**src/rtl/slot_pkg.sv**
```systemverilog
`default_nettype none
// ----------------------------------------------------------------------------
// Package  : slot_pkg
// Summary  : Reel-strip constants, sprite index and sequencer state types.
// Revision : 1.0 - initial release
// ----------------------------------------------------------------------------
package slot_pkg;

  localparam int N_SPRITES = 7;
  localparam int SPRITE_H  = 64;

  typedef logic [2:0] sprite_idx_t;

  typedef enum logic [2:0] {
    IDLE       = 3'd0,
    SPINNING   = 3'd1,
    REEL1_STOP = 3'd2,
    REEL2_STOP = 3'd3,
    REEL3_STOP = 3'd4
  } spin_state_t;

  // Reel being brought to rest in a stop state (0-based).
  function automatic logic [1:0] stop_reel(input spin_state_t s);
    case (s)
      REEL1_STOP: stop_reel = 2'd0;
      REEL2_STOP: stop_reel = 2'd1;
      default:    stop_reel = 2'd2;
    endcase
  endfunction

  function automatic spin_state_t next_stop_state(input spin_state_t s);
    case (s)
      REEL1_STOP: next_stop_state = REEL2_STOP;
      REEL2_STOP: next_stop_state = REEL3_STOP;
      default:    next_stop_state = IDLE;
    endcase
  endfunction

endpackage
`default_nettype wire

```
**src/rtl/reel_scroller.sv**
```systemverilog
`default_nettype none
// ----------------------------------------------------------------------------
// Module   : reel_scroller
// Summary  : One reel's wrapping scroll offset and its frozen flag.
// Revision : 1.0 - initial release
// ----------------------------------------------------------------------------
module reel_scroller #(
  parameter int STRIP = 448,
  parameter int SPEED = 8,
  parameter int OFF_W = 9
) (
  input  logic             clk,
  input  logic             reset_n,
  input  logic             advance,
  input  logic             freeze,
  input  logic [OFF_W-1:0] target,
  input  logic             clear_stopped,
  output logic [OFF_W-1:0] offset,
  output logic             at_target,
  output logic             stopped
);

  logic [OFF_W-1:0] offset_q, offset_d;
  logic             stopped_q, stopped_d;
  logic [OFF_W:0]   w_sum;

  assign w_sum = {1'b0, offset_q} + (OFF_W+1)'(SPEED);

  always_comb begin
    offset_d  = offset_q;
    stopped_d = stopped_q;
    if (clear_stopped) begin
      stopped_d = 1'b0;
    end
    if (freeze) begin
      stopped_d = 1'b1;
    end else if (advance && !stopped_q) begin
      // Offsets stay multiples of SPEED, so a single subtract wraps the strip.
      if (w_sum >= (OFF_W+1)'(STRIP)) begin
        offset_d = OFF_W'(w_sum - (OFF_W+1)'(STRIP));
      end else begin
        offset_d = w_sum[OFF_W-1:0];
      end
    end
  end

  always_ff @(posedge clk) begin
    if (!reset_n) begin
      offset_q  <= '0;
      stopped_q <= 1'b0;
    end else begin
      offset_q  <= offset_d;
      stopped_q <= stopped_d;
    end
  end

  assign offset    = offset_q;
  assign at_target = (offset_q == target);
  assign stopped   = stopped_q;

endmodule
`default_nettype wire

```
**src/rtl/spin_sequencer.sv**
```systemverilog
`default_nettype none
// ----------------------------------------------------------------------------
// Module   : spin_sequencer
// Summary  : Frame-locked spin/stop scheduler landing three reels on targets.
// Revision : 1.0 - initial release
// ----------------------------------------------------------------------------
module spin_sequencer #(
  parameter int N_SPRITES       = slot_pkg::N_SPRITES,
  parameter int SPRITE_H        = slot_pkg::SPRITE_H,
  parameter int SPEED           = 8,
  parameter int SPIN_FRAMES     = 60,
  parameter int STOP_GAP_FRAMES = 30,
  parameter int OFF_W           = $clog2(N_SPRITES * SPRITE_H)
) (
  input  logic                 clk,
  input  logic                 reset_n,
  input  logic                 vsync,
  input  logic                 spin_req,
  input  slot_pkg::sprite_idx_t final1_sprite,
  input  slot_pkg::sprite_idx_t final2_sprite,
  input  slot_pkg::sprite_idx_t final3_sprite,
  output logic                 spin_ack,
  output logic                 busy,
  output logic                 start_spin,
  output logic [OFF_W-1:0]     reel_offset1,
  output logic [OFF_W-1:0]     reel_offset2,
  output logic [OFF_W-1:0]     reel_offset3,
  output logic [2:0]           reel_stopped,
  output logic                 done,
  output logic                 sprite_err
);

  import slot_pkg::spin_state_t, slot_pkg::sprite_idx_t;
  import slot_pkg::IDLE, slot_pkg::SPINNING, slot_pkg::REEL3_STOP;
  import slot_pkg::REEL1_STOP, slot_pkg::REEL2_STOP;
  import slot_pkg::stop_reel, slot_pkg::next_stop_state;

  localparam int          STRIP     = N_SPRITES * SPRITE_H;
  localparam logic [7:0]  SPIN_LAST = 8'(SPIN_FRAMES);
  localparam logic [7:0]  GAP_MIN   = 8'(STOP_GAP_FRAMES);
  localparam sprite_idx_t MAX_IDX   = sprite_idx_t'(N_SPRITES - 1);

  spin_state_t      state_q, state_d;
  logic [7:0]       frame_cnt_q, frame_cnt_d;
  logic             vsync_q;
  logic             ack_q, ack_d;
  logic             busy_q, busy_d;
  logic             done_q, done_d;
  logic             err_q, err_d;
  logic [OFF_W-1:0] tgt_q [3];
  logic [OFF_W-1:0] tgt_d [3];

  logic             w_tick;
  logic [1:0]       w_k;
  logic [2:0]       w_advance, w_freeze, w_at_tgt, w_stopped;
  logic             w_clear_stopped;
  sprite_idx_t      w_final [3];
  logic [OFF_W-1:0] w_off [3];

  assign w_tick     = vsync_q & ~vsync;
  assign w_k        = stop_reel(state_q);
  assign w_final[0] = final1_sprite;
  assign w_final[1] = final2_sprite;
  assign w_final[2] = final3_sprite;

  always_comb begin
    state_d         = state_q;
    frame_cnt_d     = frame_cnt_q;
    ack_d           = 1'b0;
    done_d          = 1'b0;
    err_d           = err_q;
    tgt_d           = tgt_q;
    w_advance       = 3'b000;
    w_freeze        = 3'b000;
    w_clear_stopped = 1'b0;
    case (state_q)
      IDLE: begin
        if (spin_req) begin
          ack_d           = 1'b1;
          state_d         = SPINNING;
          frame_cnt_d     = '0;
          w_clear_stopped = 1'b1;
          err_d           = 1'b0;
          for (int k = 0; k < 3; k++) begin
            if (w_final[k] > MAX_IDX) begin
              tgt_d[k] = '0;
              err_d    = 1'b1;
            end else begin
              tgt_d[k] = OFF_W'(int'(w_final[k]) * SPRITE_H);
            end
          end
        end
      end
      SPINNING: begin
        if (w_tick) begin
          w_advance = 3'b111;
          if (frame_cnt_q + 8'd1 == SPIN_LAST) begin
            state_d     = REEL1_STOP;
            frame_cnt_d = '0;
          end else begin
            frame_cnt_d = frame_cnt_q + 8'd1;
          end
        end
      end
      REEL1_STOP, REEL2_STOP, REEL3_STOP: begin
        if (w_tick) begin
          // Target is checked before advancing, so the landing reel never overshoots.
          if (frame_cnt_q >= GAP_MIN && w_at_tgt[w_k]) begin
            w_freeze[w_k] = 1'b1;
            frame_cnt_d   = '0;
            state_d       = next_stop_state(state_q);
            done_d        = (state_q == REEL3_STOP);
          end else begin
            w_advance = ~w_stopped;
            if (frame_cnt_q != 8'hFF) begin
              frame_cnt_d = frame_cnt_q + 8'd1;
            end
          end
        end
      end
      default: state_d = IDLE;
    endcase
    busy_d = (state_d != IDLE);
  end

  always_ff @(posedge clk) begin
    if (!reset_n) begin
      state_q     <= IDLE;
      frame_cnt_q <= '0;
      vsync_q     <= 1'b1;
      ack_q       <= 1'b0;
      busy_q      <= 1'b0;
      done_q      <= 1'b0;
      err_q       <= 1'b0;
      for (int k = 0; k < 3; k++) begin
        tgt_q[k] <= '0;
      end
    end else begin
      state_q     <= state_d;
      frame_cnt_q <= frame_cnt_d;
      vsync_q     <= vsync;
      ack_q       <= ack_d;
      busy_q      <= busy_d;
      done_q      <= done_d;
      err_q       <= err_d;
      tgt_q       <= tgt_d;
    end
  end

  for (genvar g = 0; g < 3; g++) begin : g_reel
    reel_scroller #(
      .STRIP (STRIP),
      .SPEED (SPEED),
      .OFF_W (OFF_W)
    ) u_reel (
      .clk           (clk),
      .reset_n       (reset_n),
      .advance       (w_advance[g]),
      .freeze        (w_freeze[g]),
      .target        (tgt_q[g]),
      .clear_stopped (w_clear_stopped),
      .offset        (w_off[g]),
      .at_target     (w_at_tgt[g]),
      .stopped       (w_stopped[g])
    );
  end

  assign spin_ack     = ack_q;
  assign start_spin   = ack_q;
  assign busy         = busy_q;
  assign done         = done_q;
  assign sprite_err   = err_q;
  assign reel_stopped = w_stopped;
  assign reel_offset1 = w_off[0];
  assign reel_offset2 = w_off[1];
  assign reel_offset3 = w_off[2];

endmodule
`default_nettype wire

```
**config.mk**
```make
export PLATFORM = asap7
export DESIGN_NAME = spin_sequencer
export DESIGN_NICKNAME = d
export VERILOG_FILES = /design/src/rtl/slot_pkg.sv /design/src/rtl/reel_scroller.sv /design/src/rtl/spin_sequencer.sv
export SDC_FILE = /design/constraint.sdc
export NUM_CORES = 1
export LEC_CHECK = 0
export ABC_AREA = 1
export BUFFER_PORTS_ARGS = -buffer_cell BUFx4_ASAP7_75t_R
export CORE_MARGIN = 2
export CORE_UTILIZATION = 60
export CORNER = TC
export CTS_BUF_LIST = BUFx4_ASAP7_75t_R BUFx8_ASAP7_75t_R
export CTS_CLUSTER_DIAMETER = 25
export DETAILED_ROUTE_END_ITERATION = 8
export GPL_TIMING_DRIVEN = 0
export PLACE_DENSITY = 0.92
export SKIP_LAST_GASP = 1
export SYNTH_ARGS = -nofsm -noshare
export SYNTH_HDL_FRONTEND = slang
export SYNTH_HIERARCHICAL = 1
export SYNTH_MINIMUM_KEEP_SIZE = 0
export SYNTH_SLANG_ARGS = --single-unit
```
**constraint.sdc**
```tcl
# times in ps, capacitances in fF
create_clock -name clk -period 940 [get_ports clk]
set_clock_uncertainty 10 [all_clocks]
set_input_delay 94 -clock clk [delete_from_list [all_inputs] [get_ports clk]]
set_output_delay 94 -clock clk [all_outputs]
set_load 1 [all_outputs]
```
# After elaboration in Yosys (flattened, before gate mapping)
# Cells that the tools add are included.
dict set report totals {
  romBits 0
  wordCells 113
  ramBits 0
  output_inout_bits 35
  input_bits 13
  regBits 73
  latch_bits 0
  n_memories 0
}
dict set report op_classes {
  n_div 0
  eq_ne 13
  n_reduce_logical 21
  muxes 41
  addsub 7
  shift 0
  n_mul 0
  order_cmp 9
  bitwise_logic 6
}
# operator n
set op_table {}
lappend op_table {{9-bit 2-to-1 mux} 6}
lappend op_table {{8-bit 2-to-1 mux} 6}
lappend op_table {{3-bit 2-to-1 mux} 11}
lappend op_table {{9-bit by 4-bit adder with 10-bit output (second input constant)} 3}
lappend op_table {{10-bit by 9-bit greater-or-equal comparator with 1-bit output (second input constant)} 3}
lappend op_table {{9-bit == test} 3}
lappend op_table {{9-bit subtractor (second input constant)} 3}
lappend op_table {{8-bit one-hot mux with 3 select lines} 1}
lappend op_table {{3-bit one-hot mux with 2 select lines} 2}
lappend op_table {{1-bit 2-to-1 mux} 11}
lappend op_table {{3-bit > comparator (second input constant)} 3}
lappend op_table {{3-bit one-hot mux with 3 select lines} 1}
lappend op_table {{8-bit by 1-bit adder with 8-bit output (second input constant)} 1}
lappend op_table {{8-bit by 6-bit == test with 1-bit output (second input constant)} 1}
lappend op_table {{8-bit by 5-bit greater-or-equal comparator with 1-bit output (second input constant)} 1}
lappend op_table {{8-bit inequality test (second input constant)} 1}
lappend op_table {{2-bit AND reduction} 4}
lappend op_table {{3-bit by 2-bit == test with 1-bit output (second input constant)} 2}
lappend op_table {{2-bit inequality test (second input constant)} 3}
lappend op_table {{2-bit nonzero test} 3}
lappend op_table {{3-bit nonzero test} 2}
lappend op_table {{1-bit logical AND} 5}
lappend op_table {{5-bit AND reduction} 1}
lappend op_table {{1-bit NOT} 4}
lappend op_table {{other kinds (14)} 16}

# Depth between registers and ports, before layout
# Gate-level depths: netlist (run 1).
dict set report logic_depth {
  ltp_word 11
  mapped_depth 16
  mapped_depth_nobuf 16
}

# Hierarchy
# The synthesis (run 1) kept the hierarchy.
# mod seq_area_each_um2 n_inst cells_each area_per_inst_um2
set by_module_without_submodules {}
lappend by_module_without_submodules {reel_scroller 2.041 3 66 8.092}
lappend by_module_without_submodules {spin_sequencer 7.290 1 187 22.774}

# Least setup slack after synthesis (run 1)
# Ideal clock, no wire load.
dict set report synth_path {
  kind {flip-flop to flip-flop}
  startpoint {register g_reel[2].u_reel.offset_q[4]}
  endpoint {register g_reel[1].u_reel.offset_q[5]}
  setup_slack_ps 524.4
  period_less_slack_ps 415.6
  n_path_buf 0
  path_stages_with_launch 16
  t_arrival_ps 385.5
  path_cell_list {DFFHQNx1 -> XNOR2x2 -> OR4x1 -> NOR2x1 -> INVx1 -> AOI21x1 -> AOI21x1 -> AOI21x1 -> NAND2x1 -> NOR2x1 -> INVx3 -> NAND3x2 -> INVx4 -> AND2x2 -> NAND2x1 -> AND3x2}
}
dict set report synth_between {
  elab_chain_cells 9
  elab_cells_between_ends 13
  cone_classes {1 x eq/ne; 8 x mux; 1 x bitwise; 3 x reduce/logical}
}
# element line_no
set synth_lines {}
lappend synth_lines {{start: declaration} reel_scroller.sv:23} ;# logic [OFF_W-1:0] offset_q, offset_d;
lappend synth_lines {{start signal: assignment} reel_scroller.sv:52} ;# offset_q <= offset_d;
lappend synth_lines {{9-bit == test} reel_scroller.sv:58} ;# assign at_target = (offset_q == target);
lappend synth_lines {{net w_at_tgt[2]} spin_sequencer.sv:55} ;# logic [2:0] w_advance, w_freeze, w_at_tgt, w_stopped;
lappend synth_lines {{1-bit binary-select mux with 2-bit select} spin_sequencer.sv:108} ;# if (frame_cnt_q >= GAP_MIN && w_at_tgt[w_k]) begin
lappend synth_lines {{1-bit 2-to-1 mux (implied by the code)} spin_sequencer.sv:108}
lappend synth_lines {{1-bit logical AND} spin_sequencer.sv:108}
lappend synth_lines {{3-bit 2-to-1 mux} spin_sequencer.sv:108}
lappend synth_lines {{3-bit 2-to-1 mux} spin_sequencer.sv:106} ;# if (w_tick) begin
lappend synth_lines {{3-bit 2-to-1 mux} spin_sequencer.sv:76} ;# case (state_q)
lappend synth_lines {{net w_freeze[1]} spin_sequencer.sv:55}
lappend synth_lines {{1-bit NOT (no line)} --}
lappend synth_lines {{2-bit AND reduction (no line)} --}
lappend synth_lines {{end signal: assignment} reel_scroller.sv:52}
lappend synth_lines {{end: declaration} reel_scroller.sv:23}
# The timed path passes the listed nets, and every way through them passes these cells. The select of a mux whose other input is x is not followed.
# A chain may end at the register's enable or synchronous reset.

# Final worst setup path (run 1)
# Same ends and word-level chain as after synthesis.

==> impl_metrics.csv, run 1 <==
group,metric,value,unit
logic_synthesis,synth-main-ff-cell,"DFFHQNx1_ASAP7_75t_R",
critical_path,critical_path_peak_fanout,8,
clocking,tritoncts_clock_tree,"built",
global_routing,grt_use_total,6.014,%
route,final_antenna_net_count,0,
route,vias,3073,
logic_synthesis,synthesis.instances,385,
clocking,cts_hold_repair.buffers,0,
floorplan,dieArea,165.3,um2
route,via_per_inst,5.944,
status,run_status,"finished, final reports clean",
power,power.sequential.fraction,53.1,%
sta,setup_viol,0,
power,power,0.0001176,W
sta,final_setup_tns,0,ps
critical_path,timing.critical_path.required,976,ps
sta,max-slew-margin-rel,67.78,%
logic_synthesis,synth-seq-cells,46,
route,routed_wire_length_per_instance,1.526,um
route,top_signal_layer_used,"M5",
global_routing,globalRoute.totalOverflow,0,
logic_synthesis,synth.area.top_cells,"DFFHQNx1_ASAP7_75t_R, NAND2x1_ASAP7_75t_R, NOR2x1_ASAP7_75t_R, XNOR2x2_ASAP7_75t_R, AOI21x1_ASAP7_75t_R",
logic_synthesis,synth_cell_types,35,
critical_path,kind_of_start_point_of_the_critical_path,"flip-flop",
clocking,numCtsBuffers,5,
logic_synthesis,postSynth.asyncResetShare,0,%
logic_synthesis,part_of_the_yosys_area_used_for_sequential_elements,28.51,%
clocking,clock_sinks,46,
floorplan,core-area,76.05,um2
sta,final.period_utilization,47.07,%
logic_synthesis,syn-cell-area,47.05,um2
final_layout,antennaDiodeCount,0,
placement,place.port_buffers,38,
min_path,whs_path_depth,2,
global_routing,pin_count_of_the_biggest_net_entering_global_routing,18,
placement,placed_cells,510,
final_layout,multi_input_comb_area,28.90,um2
route,drc,0,
sta,max_transition_viols_final,0,
logic_synthesis,avgSynthCellArea,0.1222,um2
logic_synthesis,yosys.area.top_type,"DFFHQNx1_ASAP7_75t_R",
logic_synthesis,synthesis_warnings,35,
critical_path,r2r_worst_path_depth,15,
final_layout,n_fill_cell,397,
route,drt-m2-wl,290,um
placement,detailed_place_hpwl,650.8,um
final_layout,final_cells,517,
floorplan,ios,48,
placement,place.gp.congestion,0.5412,
floorplan,start_util,61.87,%
sta,period_needed,442.5,ps
sta,timing.fmax,2260,MHz
clocking,clockBufferDepth,2,
power,switching_share,27.95,%
clocking,clock_tree.htree_level_count,2,
power,p_switching,0.00003287,W
route,routed_wirelength,789,um
floorplan,die_width,12.86,um
clocking,clkSlewWorstSetupHoldPaths,26,ps
final_layout,layout-drive-gt1-share,32.89,%
power,internal_power,0.00008469,W
critical_path,crit_path_end_kind,"flip-flop",
route,drt_first_pass_iters,3,
floorplan,std_cell_rows,32,
final_layout,final_area,54.51,um2
route,first_iter_violations,45,
floorplan,dieHeight,12.86,um
global_routing,first_global_vias,3021,
sta,timing.final.hold_violations,0,
critical_path,cp.arrival,478,ps
power,power_frac_clock,26.5,%
power,comb_power_share,20.4,%
min_path,worst_hold_path_class,"reg2reg",
logic_synthesis,yosys.area.top_type_share,28.51,%
sta,rsz0062_at_grt,"false",
route,detailroute.wirelength.m4,57,um
clocking,post_cts_resized,0,
power,vdd_ir_drop_max,0.0007521,V
global_routing,first_pass_grt_wire_length,1344,um
clocking,cts_post_setup_buffers_inserted,0,
final_layout,nNetsFinal,466,
clocking,cts_root_buf,"BUFx4_ASAP7_75t_R",
final_layout,final-seq-area,13.41,um2
run,maxCapViolations,0,
power,power_leakage,50.61,nW
final_layout,area_growth,15.87,%
clocking,clk-insertion-delay-late,57,ps
power,cellPowerDensity,2157,nW/um2
route,routed-wl-m3,414,um
critical_path,worstSetupPathType,"reg2reg",
sta,worst-slew-pin-transition,103.1,ps
placement,detailed_place.area,53.80,um2
[per-stage QoR]
stage / hold slack, ps / setup slack (ps) / utilization, %
after floorplan: 53.48 / 524.4 / -
after global placement: 54.61 / 505.2 / 70.74
after detailed placement: 55.37 / 501.0 / 70.74
after CTS: 55.19 / 499.6 / 71.68
after global routing: 54.48 / 479.1 / 71.68
final: 54.88 / 497.5 / 71.68
[path summary, 6_finish.rpt]
path                              startpoint                    endpoint  slack (ps)
setup / recovery  g_reel[2].u_reel/offset[4]  g_reel[1].u_reel/offset[5]         498
hold / removal                      tgt_q[7]                    tgt_q[7]          55
setup reg to reg  g_reel[2].u_reel/offset[4]  g_reel[1].u_reel/offset[5]         498
hold reg to reg                     tgt_q[7]                    tgt_q[7]          55
[state kept, by name, indices dropped and copies added (netlist names), 3 cells and up]
register               flops
frame_cnt_q                8
state_q                    3
g_reel.u_reel/stopped      3
tgt_q                      9
g_reel.u_reel/offset      18
[layout make-up]
cell class / instances / share of cell area, %
multi-input combinational: 254 / 53.01
sequential: 46 / 24.61
timing repair buffer: 38 / 7.114
inverter: 69 / 6.553
tap: 64 / 3.423
tie: 27 / 2.166
buffer: 12 / 1.819
clock buffer: 7 / 1.311
[cell usage after synthesis (6+ instances only)]
cell	number
AOI21x1_ASAP7_75t_R	25
AND3x1_ASAP7_75t_R	11
NOR2x1_ASAP7_75t_R	35
OR3x1_ASAP7_75t_R	6
INVx1_ASAP7_75t_R	46
NAND3x1_ASAP7_75t_R	6
INVx2_ASAP7_75t_R	14
NOR2x2_ASAP7_75t_R	11
AND2x2_ASAP7_75t_R	10
AO32x1_ASAP7_75t_R	12
AO21x1_ASAP7_75t_R	8
OAI21x1_ASAP7_75t_R	20
DFFHQNx1_ASAP7_75t_R	46
INVx4_ASAP7_75t_R	6
NAND2x1_ASAP7_75t_R	45
NOR3x1_ASAP7_75t_R	8
BUFx2_ASAP7_75t_R	10
XNOR2x2_ASAP7_75t_R	19
OR2x2_ASAP7_75t_R	6
[worst max-delay path, cell delays in order, from the launching register on]
cell	delay, ps
DFFHQNx1_ASAP7_75t_R	75
XNOR2x2_ASAP7_75t_R	44
OR4x1_ASAP7_75t_R	39
NOR2x1_ASAP7_75t_R	12
INVx1_ASAP7_75t_R	11
AOI21x1_ASAP7_75t_R	20
AOI21x1_ASAP7_75t_R	15
AOI21x1_ASAP7_75t_R	24
NAND2x1_ASAP7_75t_R	27
NOR2x1_ASAP7_75t_R	23
INVx3_ASAP7_75t_R	13
NAND3x2_ASAP7_75t_R	33
INVx4_ASAP7_75t_R	16
AND2x2_ASAP7_75t_R	26
NAND2x1_ASAP7_75t_R	11
AND3x2_ASAP7_75t_R	28
[routing by layer]
metal / vias to the layer above / track usage (%)
M5: 0 / 1.626
M2: 1610 / 12.20
M1: 1319 / -
M3: 110 / 13.24
M4: 34 / 1.851
M7: - / 0
M6: 0 / 0
[power groups by stage]
stage / clock, W / combinational, W / sequential, W
2_1_floorplan: 0 / 0.0000190 / 0.0000647
3_3_place_gp: 0 / 0.0000237 / 0.0000649
3_5_place_dp: 0 / 0.0000240 / 0.0000649
4_1_cts: 0.0000313 / 0.0000240 / 0.0000625
5_1_grt: 0.0000331 / 0.0000253 / 0.0000626
6_report: 0.0000312 / 0.0000240 / 0.0000625
[placed cells by master, fill, tap and decap left out, types with 4 or more instances in the layout]
cell,netlist,routed
OA21x2_ASAP7_75t_R,4,4
INVx4_ASAP7_75t_R,6,6
AND2x2_ASAP7_75t_R,10,10
OR2x2_ASAP7_75t_R,6,6
TIELOx1_ASAP7_75t_R,4,27
NAND2x2_ASAP7_75t_R,4,4
NOR3x1_ASAP7_75t_R,8,8
XNOR2x2_ASAP7_75t_R,19,19
BUFx2_ASAP7_75t_R,10,10
OR3x1_ASAP7_75t_R,6,6
NAND2x1_ASAP7_75t_R,45,45
XOR2x2_ASAP7_75t_R,5,5
NOR2x1_ASAP7_75t_R,35,35
AOI21x1_ASAP7_75t_R,25,25
DFFHQNx1_ASAP7_75t_R,46,46
OAI21x1_ASAP7_75t_R,20,20
NAND3x1_ASAP7_75t_R,6,6
AND3x1_ASAP7_75t_R,11,11
INVx2_ASAP7_75t_R,14,14
AO21x1_ASAP7_75t_R,8,8
INVx1_ASAP7_75t_R,46,46
AO32x1_ASAP7_75t_R,12,12
BUFx4_ASAP7_75t_R,0,45
NOR2x2_ASAP7_75t_R,11,11
[cell families after synthesis]
group / after synthesis / synth area share (%)
simple gates: 155 / 34.74
buf+inv: 81 / 9.699
compound gates: 74 / 18.13
flops: 46 / 28.51
xor+xnor: 25 / 8.553
other cells: 4 / 0.3719
Note: power is estimated with default switching activity, not from simulation.
==> run 2: changes to the inputs <==
--- a/config.mk
+++ b/config.mk
@@ -5,16 +5,16 @@
 export SDC_FILE = /design/constraint.sdc
 export NUM_CORES = 1
 export LEC_CHECK = 0
-export ABC_AREA = 1
+export ABC_AREA = 0
 export BUFFER_PORTS_ARGS = -buffer_cell BUFx4_ASAP7_75t_R
 export CORE_MARGIN = 2
-export CORE_UTILIZATION = 60
+export CORE_UTILIZATION = 59
 export CORNER = TC
 export CTS_BUF_LIST = BUFx4_ASAP7_75t_R BUFx8_ASAP7_75t_R
 export CTS_CLUSTER_DIAMETER = 25
 export DETAILED_ROUTE_END_ITERATION = 8
 export GPL_TIMING_DRIVEN = 0
-export PLACE_DENSITY = 0.92
+export PLACE_DENSITY = 0.91
 export SKIP_LAST_GASP = 1
 export SYNTH_ARGS = -nofsm -noshare
 export SYNTH_HDL_FRONTEND = slang
==> constraint.sdc (replaced) <==
# times in ps, capacitances in fF
create_clock -name clk -period 440 [get_ports clk]
set_clock_uncertainty 10 [all_clocks]
set_input_delay 44 -clock clk [delete_from_list [all_inputs] [get_ports clk]]
set_output_delay 44 -clock clk [all_outputs]
set_load 1 [all_outputs]
==> run 2 against run 1 <==
Sequential share of layout area grew 2.8 points. Die area decreased by 8.0%. Synthesized cell count shrank 11%. Flip-flop and latch count did not move. Largest cell class unchanged. Clock-buffer cell count unchanged. Clock power is 130% higher. Maximum frequency is 3.5% higher. Critical path depth decreased by 1. Worst setup slack worse by 490 ps.
==> impl_metrics.csv, run 2 <==
group,metric,value,unit
floorplan,core-area,66.92,um2
global_routing,globalRoute.totalOverflow,0,
sta,timing.fmax,2339,MHz
placement,place.gp.congestion,0.5395,
global_routing,pin_count_of_the_biggest_net_entering_global_routing,29,
clocking,clkSlewWorstSetupHoldPaths,25,ps
route,via_per_inst,6.322,
logic_synthesis,avgSynthCellArea,0.1191,um2
clocking,clk-insertion-delay-late,57,ps
power,power_leakage,48.74,nW
logic_synthesis,syn-cell-area,40.96,um2
critical_path,cp.arrival,471,ps
placement,placed_cells,465,
critical_path,crit_path_end_kind,"flip-flop",
sta,period_needed,427.5,ps
clocking,clockBufferDepth,2,
final_layout,commonest_non_fill_non_tap_cells_in_the_layout,"INVx1_ASAP7_75t_R, DFFHQNx1_ASAP7_75t_R, BUFx4_ASAP7_75t_R, TIELOx1_ASAP7_75t_R, NAND2x1_ASAP7_75t_R",
clocking,clock_tree.htree_level_count,2,
power,vdd_ir_drop_max,0.001659,V
logic_synthesis,synth_top_cells_by_count,"INVx1_ASAP7_75t_R, DFFHQNx1_ASAP7_75t_R, NAND2x1_ASAP7_75t_R",
logic_synthesis,synth-main-ff-cell,"DFFHQNx1_ASAP7_75t_R",
clocking,numCtsBuffers,5,
global_routing,grt_use_total,6.114,%
logic_synthesis,synth_cell_types,32,
critical_path,kind_of_start_point_of_the_critical_path,"flip-flop",
logic_synthesis,synthesis.instances,344,
logic_synthesis,postSynth.asyncResetShare,0,%
route,routed-wl-m3,374,um
placement,detailed_place_hpwl,600,um
route,drt-m2-wl,275,um
logic_synthesis,synth-seq-cells,46,
route,routed_wire_length_per_instance,1.576,um
sta,max-slew-margin-rel,79.09,%
critical_path,critical_path_peak_fanout,9,
logic_synthesis,yosys.area.top_type,"DFFHQNx1_ASAP7_75t_R",
floorplan,die_width,12.33,um
sta,worst-slew-pin-transition,66.93,ps
final_layout,final_cells,479,
route,detailroute.wirelength.m4,73,um
min_path,worst_hold_path_class,"in2reg",
run,maxCapViolations,0,
final_layout,layout.cells.most_common,"INVx1_ASAP7_75t_R",
clocking,cts_root_buf,"BUFx4_ASAP7_75t_R",
logic_synthesis,yosysMostFrequentCell,"INVx1_ASAP7_75t_R",
global_routing,first_global_vias,2844,
logic_synthesis,synth.area.top_cells,"DFFHQNx1_ASAP7_75t_R, XOR2x2_ASAP7_75t_R, INVx1_ASAP7_75t_R, NAND2x1_ASAP7_75t_R, OAI21x1_ASAP7_75t_R",
power,cellPowerDensity,5011,nW/um2
critical_path,worstSetupPathType,"reg2reg",
route,routed_wirelength,755,um
logic_synthesis,part_of_the_yosys_area_used_for_sequential_elements,32.75,%
floorplan,dieArea,152.1,um2
critical_path,timing.critical_path.required,483,ps
sta,final_setup_tns,0,ps
floorplan,dieHeight,12.33,um
floorplan,std_cell_rows,30,
final_layout,area_growth,19.62,%
floorplan,ios,48,
critical_path,r2r_worst_path_depth,14,
route,drc,0,
final_layout,nNetsFinal,431,
clocking,clock_sinks,46,
clocking,tritoncts_clock_tree,"built",
floorplan,start_util,61.20,%
logic_synthesis,synthesis_warnings,35,
clocking,cts_hold_repair.buffers,0,
sta,final.period_utilization,97.17,%
final_layout,antennaDiodeCount,0,
sta,setup_viol,0,
route,vias,3028,
min_path,whs_path_depth,3,
global_routing,first_pass_grt_wire_length,1249,um
placement,place.port_buffers,38,
final_layout,layout-drive-gt1-share,40.81,%
route,final_antenna_net_count,0,
route,first_iter_violations,137,
sta,timing.final.hold_violations,0,
status,run_status,"finished, final reports clean",
logic_synthesis,yosys.area.top_type_share,32.75,%
sta,max_transition_viols_final,0,
route,drt_first_pass_iters,4,
final_layout,largest_register_ffs,18,
run 2: cell types whose count changed in the layout (fill, tap and decap cells not counted), sizes merged, moves of 10 or more:
cell   before  now
NOR2       46   11
NAND2      49   23
AOI21      25    0
INV        69   53
OA211       0   16
BUF        57   71
OA21        4   17
XNOR2      20    8
AO21        9   20
OR4         3   14
XOR2        5   15
run 2: cell families (layout without fill, tap and decap cells):
family          after synthesis  after routing  synth area share (%)
compound gates               80             80                 21.54
xor+xnor                     23             23                 9.114
buf+inv                      72            124                 9.363
flops                        46             46                 32.75
other cells                   4             27                0.4272
simple gates                119            119                 26.81
run 2: layout make-up:
class / instances / area [um2]
Buffer: 20 / 1.545
Clock buffer: 7 / 0.7873
Inverter: 52 / 2.289
Fill cell: 356 / 17.93
Sequential cell: 46 / 13.43
Tap cell: 60 / 1.750
Tie cell: 27 / 1.181
Clock inverter: 1 / 0.05832
Timing Repair Buffer: 44 / 4.403
Multi-Input combinational cell: 222 / 23.55
run 2: final timing paths:
path,start,slack [ps],end
hold / removal,vsync,3,vsync_q
setup / recovery,g_reel[0].u_reel/offset[3],12,g_reel[1].u_reel/offset[6]
hold reg to reg,frame_cnt_q[4],60,frame_cnt_q[4]
setup reg to reg,g_reel[0].u_reel/offset[3],12,g_reel[1].u_reel/offset[6]
run 2: power breakdown:
group	switching (W)	internal, W	leakage (nW)
clock network	0.0000386	0.0000328	1.01
logic	0.0000199	0.0000235	37.5
registers	0.00000278	0.000128	10.2
total	0.0000613	0.000184	48.7
run 2: routing by layer:
layer	track usage [%]	share of wire [%]	vias to the layer above
M2	12.58	36	1575
M4	2.499	9.7	36
M5	1.752	4.2	0
M1	-	-	1259
M3	12.79	50	158
M7	0	0	-
M6	0	0	0
run 2: through the flow:
| stage | setup slack, ps | total power (W) | utilization [%] | hold WS (ps) | instance area (um2) |
|---|---|---|---|---|---|
| floorplan | 31.03 | 0.0001682 | - | 35.85 | 41.96 |
| global placement | 8.908 | 0.0001781 | 71.11 | 59.41 | 47.59 |
| detailed placement | 5.976 | 0.0001787 | 71.11 | 59.70 | 47.59 |
| CTS | 4.647 | 0.0002452 | 72.37 | 2.578 | 48.43 |
| global route | -0.08044 | 0.0002519 | 73.20 | 1.926 | 48.99 |
| finish | 12.47 | 0.0002455 | 73.20 | 3.085 | 48.99 |
run 2: repair_timing:
item | in CTS | in global routing
endpoints found under the hold margin | 0 | 0
gates resized for setup | 0 | 2
setup buffers | 0 | 6
setup endpoints to repair | 0 | 13
run 2: worst max-delay path, stage by stage (launching register included):
cell	delay, ps
DFFHQNx2_ASAP7_75t_R	75
XNOR2x1_ASAP7_75t_R	19
OR4x1_ASAP7_75t_R	20
INVx1_ASAP7_75t_R	7
AND4x1_ASAP7_75t_R	17
AND2x2_ASAP7_75t_R	19
AO21x1_ASAP7_75t_R	21
OA211x2_ASAP7_75t_R	31
BUFx3_ASAP7_75t_R	27
OR3x2_ASAP7_75t_R	45
OAI21x1_ASAP7_75t_R	17
NAND2x1_ASAP7_75t_R	17
OR2x2_ASAP7_75t_R	35
AO21x1_ASAP7_75t_R	25
AO32x2_ASAP7_75t_R	37
==> run 3: changes to the inputs <==
--- a/config.mk
+++ b/config.mk
@@ -8,13 +8,13 @@
 export ABC_AREA = 0
 export BUFFER_PORTS_ARGS = -buffer_cell BUFx4_ASAP7_75t_R
 export CORE_MARGIN = 2
-export CORE_UTILIZATION = 59
+export CORE_UTILIZATION = 24
 export CORNER = TC
 export CTS_BUF_LIST = BUFx4_ASAP7_75t_R BUFx8_ASAP7_75t_R
 export CTS_CLUSTER_DIAMETER = 25
 export DETAILED_ROUTE_END_ITERATION = 8
 export GPL_TIMING_DRIVEN = 0
-export PLACE_DENSITY = 0.91
+export PLACE_DENSITY = 0.5
 export SKIP_LAST_GASP = 1
 export SYNTH_ARGS = -nofsm -noshare
 export SYNTH_HDL_FRONTEND = slang
==> run 3 against run 2 <==
Worst hold slack better by 15 ps. First-iteration DRC count decreased by 46%. Total power shrank 0.50%. Routed wire length increased by 14%. Global-route usage fell by 2.6 points. Cell area increased by 1.8%. Critical path type unchanged. Worst setup slack improved by 0.25 ps. Largest power group unchanged.
==> impl_metrics.csv, run 3 (synthesized netlist as in run 2, its figures left out) <==
group,metric,value,unit
sta,max-slew-margin-rel,78.58,%
sta,setup_viol,0,
critical_path,crit_path_end_kind,"flip-flop",
clocking,clkSlewWorstSetupHoldPaths,27,ps
sta,timing.fmax,2340,MHz
placement,place.port_buffers,38,
critical_path,critPathMostFrequentCell,"AO21x1_ASAP7_75t_R",
placement,place.gp.congestion,0.5216,
clocking,clock_tree.htree_level_count,2,
final_layout,final_cells,512,
sta,worst-slew-pin-transition,68.55,ps
final_layout,n_fill_cell,802,
sta,period_needed,427.3,ps
clocking,numCtsBuffers,5,
global_routing,grt_use_total,3.542,%
clocking,cts_root_buf,"BUFx4_ASAP7_75t_R",
floorplan,core-area,164.5,um2
final_layout,commonest_non_fill_non_tap_cells_in_the_layout,"INVx1_ASAP7_75t_R, DFFHQNx1_ASAP7_75t_R, BUFx4_ASAP7_75t_R, TIELOx1_ASAP7_75t_R, NAND2x1_ASAP7_75t_R",
final_layout,layout-drive-gt1-share,40.91,%
sta,rsz0062_at_grt,"true",
power,power_leakage,48.56,nW
route,routed_wire_length_per_instance,1.676,um
clocking,clock_sinks,46,
status,run_status,"finished, final reports clean",
floorplan,ios,48,
clocking,tritoncts_clock_tree,"built",
critical_path,kind_of_start_point_of_the_critical_path,"flip-flop",
critical_path,timing.critical_path.required,486,ps
final_layout,antennaDiodeCount,0,
final_layout,largest_register_ffs,18,
global_routing,pin_count_of_the_biggest_net_entering_global_routing,29,
critical_path,worstSetupPathType,"reg2reg",
route,via_per_inst,5.850,
placement,placed_cells,499,
placement,detailed_place_hpwl,673.7,um
floorplan,dieHeight,17.06,um
global_routing,globalRoute.totalOverflow,0,
clocking,clockBufferDepth,2,
power,vdd_ir_drop_max,0.001286,V
sta,max_transition_viols_final,0,
sta,whs,17.77,ps
critical_path,slowest_stage,"DFFHQNx1_ASAP7_75t_R",
sta,final.period_utilization,97.11,%
critical_path,critical_path_peak_fanout,9,
route,drt_first_pass_iters,2,
route,vias,2995,
final_layout,nNetsFinal,431,
sta,timing.final.hold_violations,0,
global_routing,first_global_vias,2699,
route,drc,0,
floorplan,std_cell_rows,47,
floorplan,start_util,24.90,%
final_layout,layout.cells.most_common,"INVx1_ASAP7_75t_R",
power,cellPowerDensity,4896,nW/um2
final_layout,area_growth,21.82,%
critical_path,cp.arrival,473,ps
route,routed_wirelength,858,um
floorplan,die_width,17.06,um
critical_path,crit_path_cell_trace,"XOR2x2 > AND3x1 > AND4x1 > AND2x2 > AO21x1 > OA211x2 > BUFx3 > OR3x2 > OAI21x1 > NAND2x1 > OR2x2 > AO21x1 > AO32x2",
floorplan,dieArea,291.1,um2
route,final_antenna_net_count,0,
critical_path,cpPeakStageDelay,70,ps
route,first_iter_violations,74,
min_path,worst_hold_path_class,"in2reg",
clocking,clk-insertion-delay-late,58,ps
global_routing,first_pass_grt_wire_length,1334,um
run,maxCapViolations,0,
-- run 3: cell count changes in the layout (fill, tap and decap cells not counted) --
cell,before,now
BUFx3_ASAP7_75t_R,7,6
INVx3_ASAP7_75t_R,0,1
AND3x2_ASAP7_75t_R,1,2
BUFx4_ASAP7_75t_R,44,43
BUFx2_ASAP7_75t_R,18,19
INVx2_ASAP7_75t_R,2,1
AND3x1_ASAP7_75t_R,18,17
-- run 3: critical path, delay by kind of cell (launching register included) --
family                    cells  cell delay (ps)
buffers and inverters         1               28
AOI/OAI and AO/OA             5              129
and+or+nand+nor               6              149
DFF                           1               70
xor gates and xnor gates      1               36
-- run 3: area by class of cell --
cell class	count	area [um2]	share of cell area (%)
multi-input combinational	222	23.56	47.22
sequential	46	13.43	26.91
timing repair buffer	44	4.389	8.796
tap	94	2.741	5.494
inverter	52	2.289	4.588
buffer	20	1.545	3.098
tie	27	1.181	2.367
clock buffer	6	0.6853	1.373
clock inverter	1	0.07290	0.1461
-- run 3: timing repair --
action                                 CTS  global route
gates resized for setup                  0             3
setup buffers                            0             5
hold buffers                             1             0
endpoints found under the hold margin    1             0
setup endpoints to repair                0            15
-- run 3: path summary, 6_finish.rpt --
check                        startpoint                          to  slack, ps  depth (start not counted)
min reg2reg              frame_cnt_q[4]              frame_cnt_q[4]         60                          2
max          g_reel[0].u_reel/offset[4]  g_reel[2].u_reel/offset[6]         13                         13
min                               vsync                     vsync_q         18                          4
max reg2reg  g_reel[0].u_reel/offset[4]  g_reel[2].u_reel/offset[6]         13                         13
-- run 3: per-stage QoR --
| step | setup WS, ps | power (W) | TNS, ps | instance area [um2] | utilization (%) |
|---|---|---|---|---|---|
| finish | 12.71 | 0.0002443 | 0 | 49.89 | 30.34 |
| global route | -0.9420 | 0.0002523 | -0.9420 | 49.89 | 30.34 |
| CTS | 0.1982 | 0.0002462 | 0 | 49.41 | 30.04 |
| detailed placement | 1.246 | 0.0001794 | 0 | 48.58 | 29.54 |
| global placement | 1.329 | 0.0001791 | 0 | 48.58 | 29.54 |
| floorplan | 31.03 | 0.0001682 | 0 | 41.96 | - |
-- run 3: power breakdown --
part           switching (W)  internal, W
Clock              0.0000408    0.0000293
Sequential        0.00000253     0.000128
Combinational      0.0000202    0.0000236
Total              0.0000635     0.000181
-- run 3: per-layer routing --
layer	part of all wire, %	wire, um	GRT usage (%)	vias up
M1	-	-	-	1258
M2	44	376	8.299	1569
M4	7.5	64	1.626	30
M5	4.0	34	0.9445	0
M6	0	0	0	0
M7	0	0	0	-
M3	45	382	6.416	138
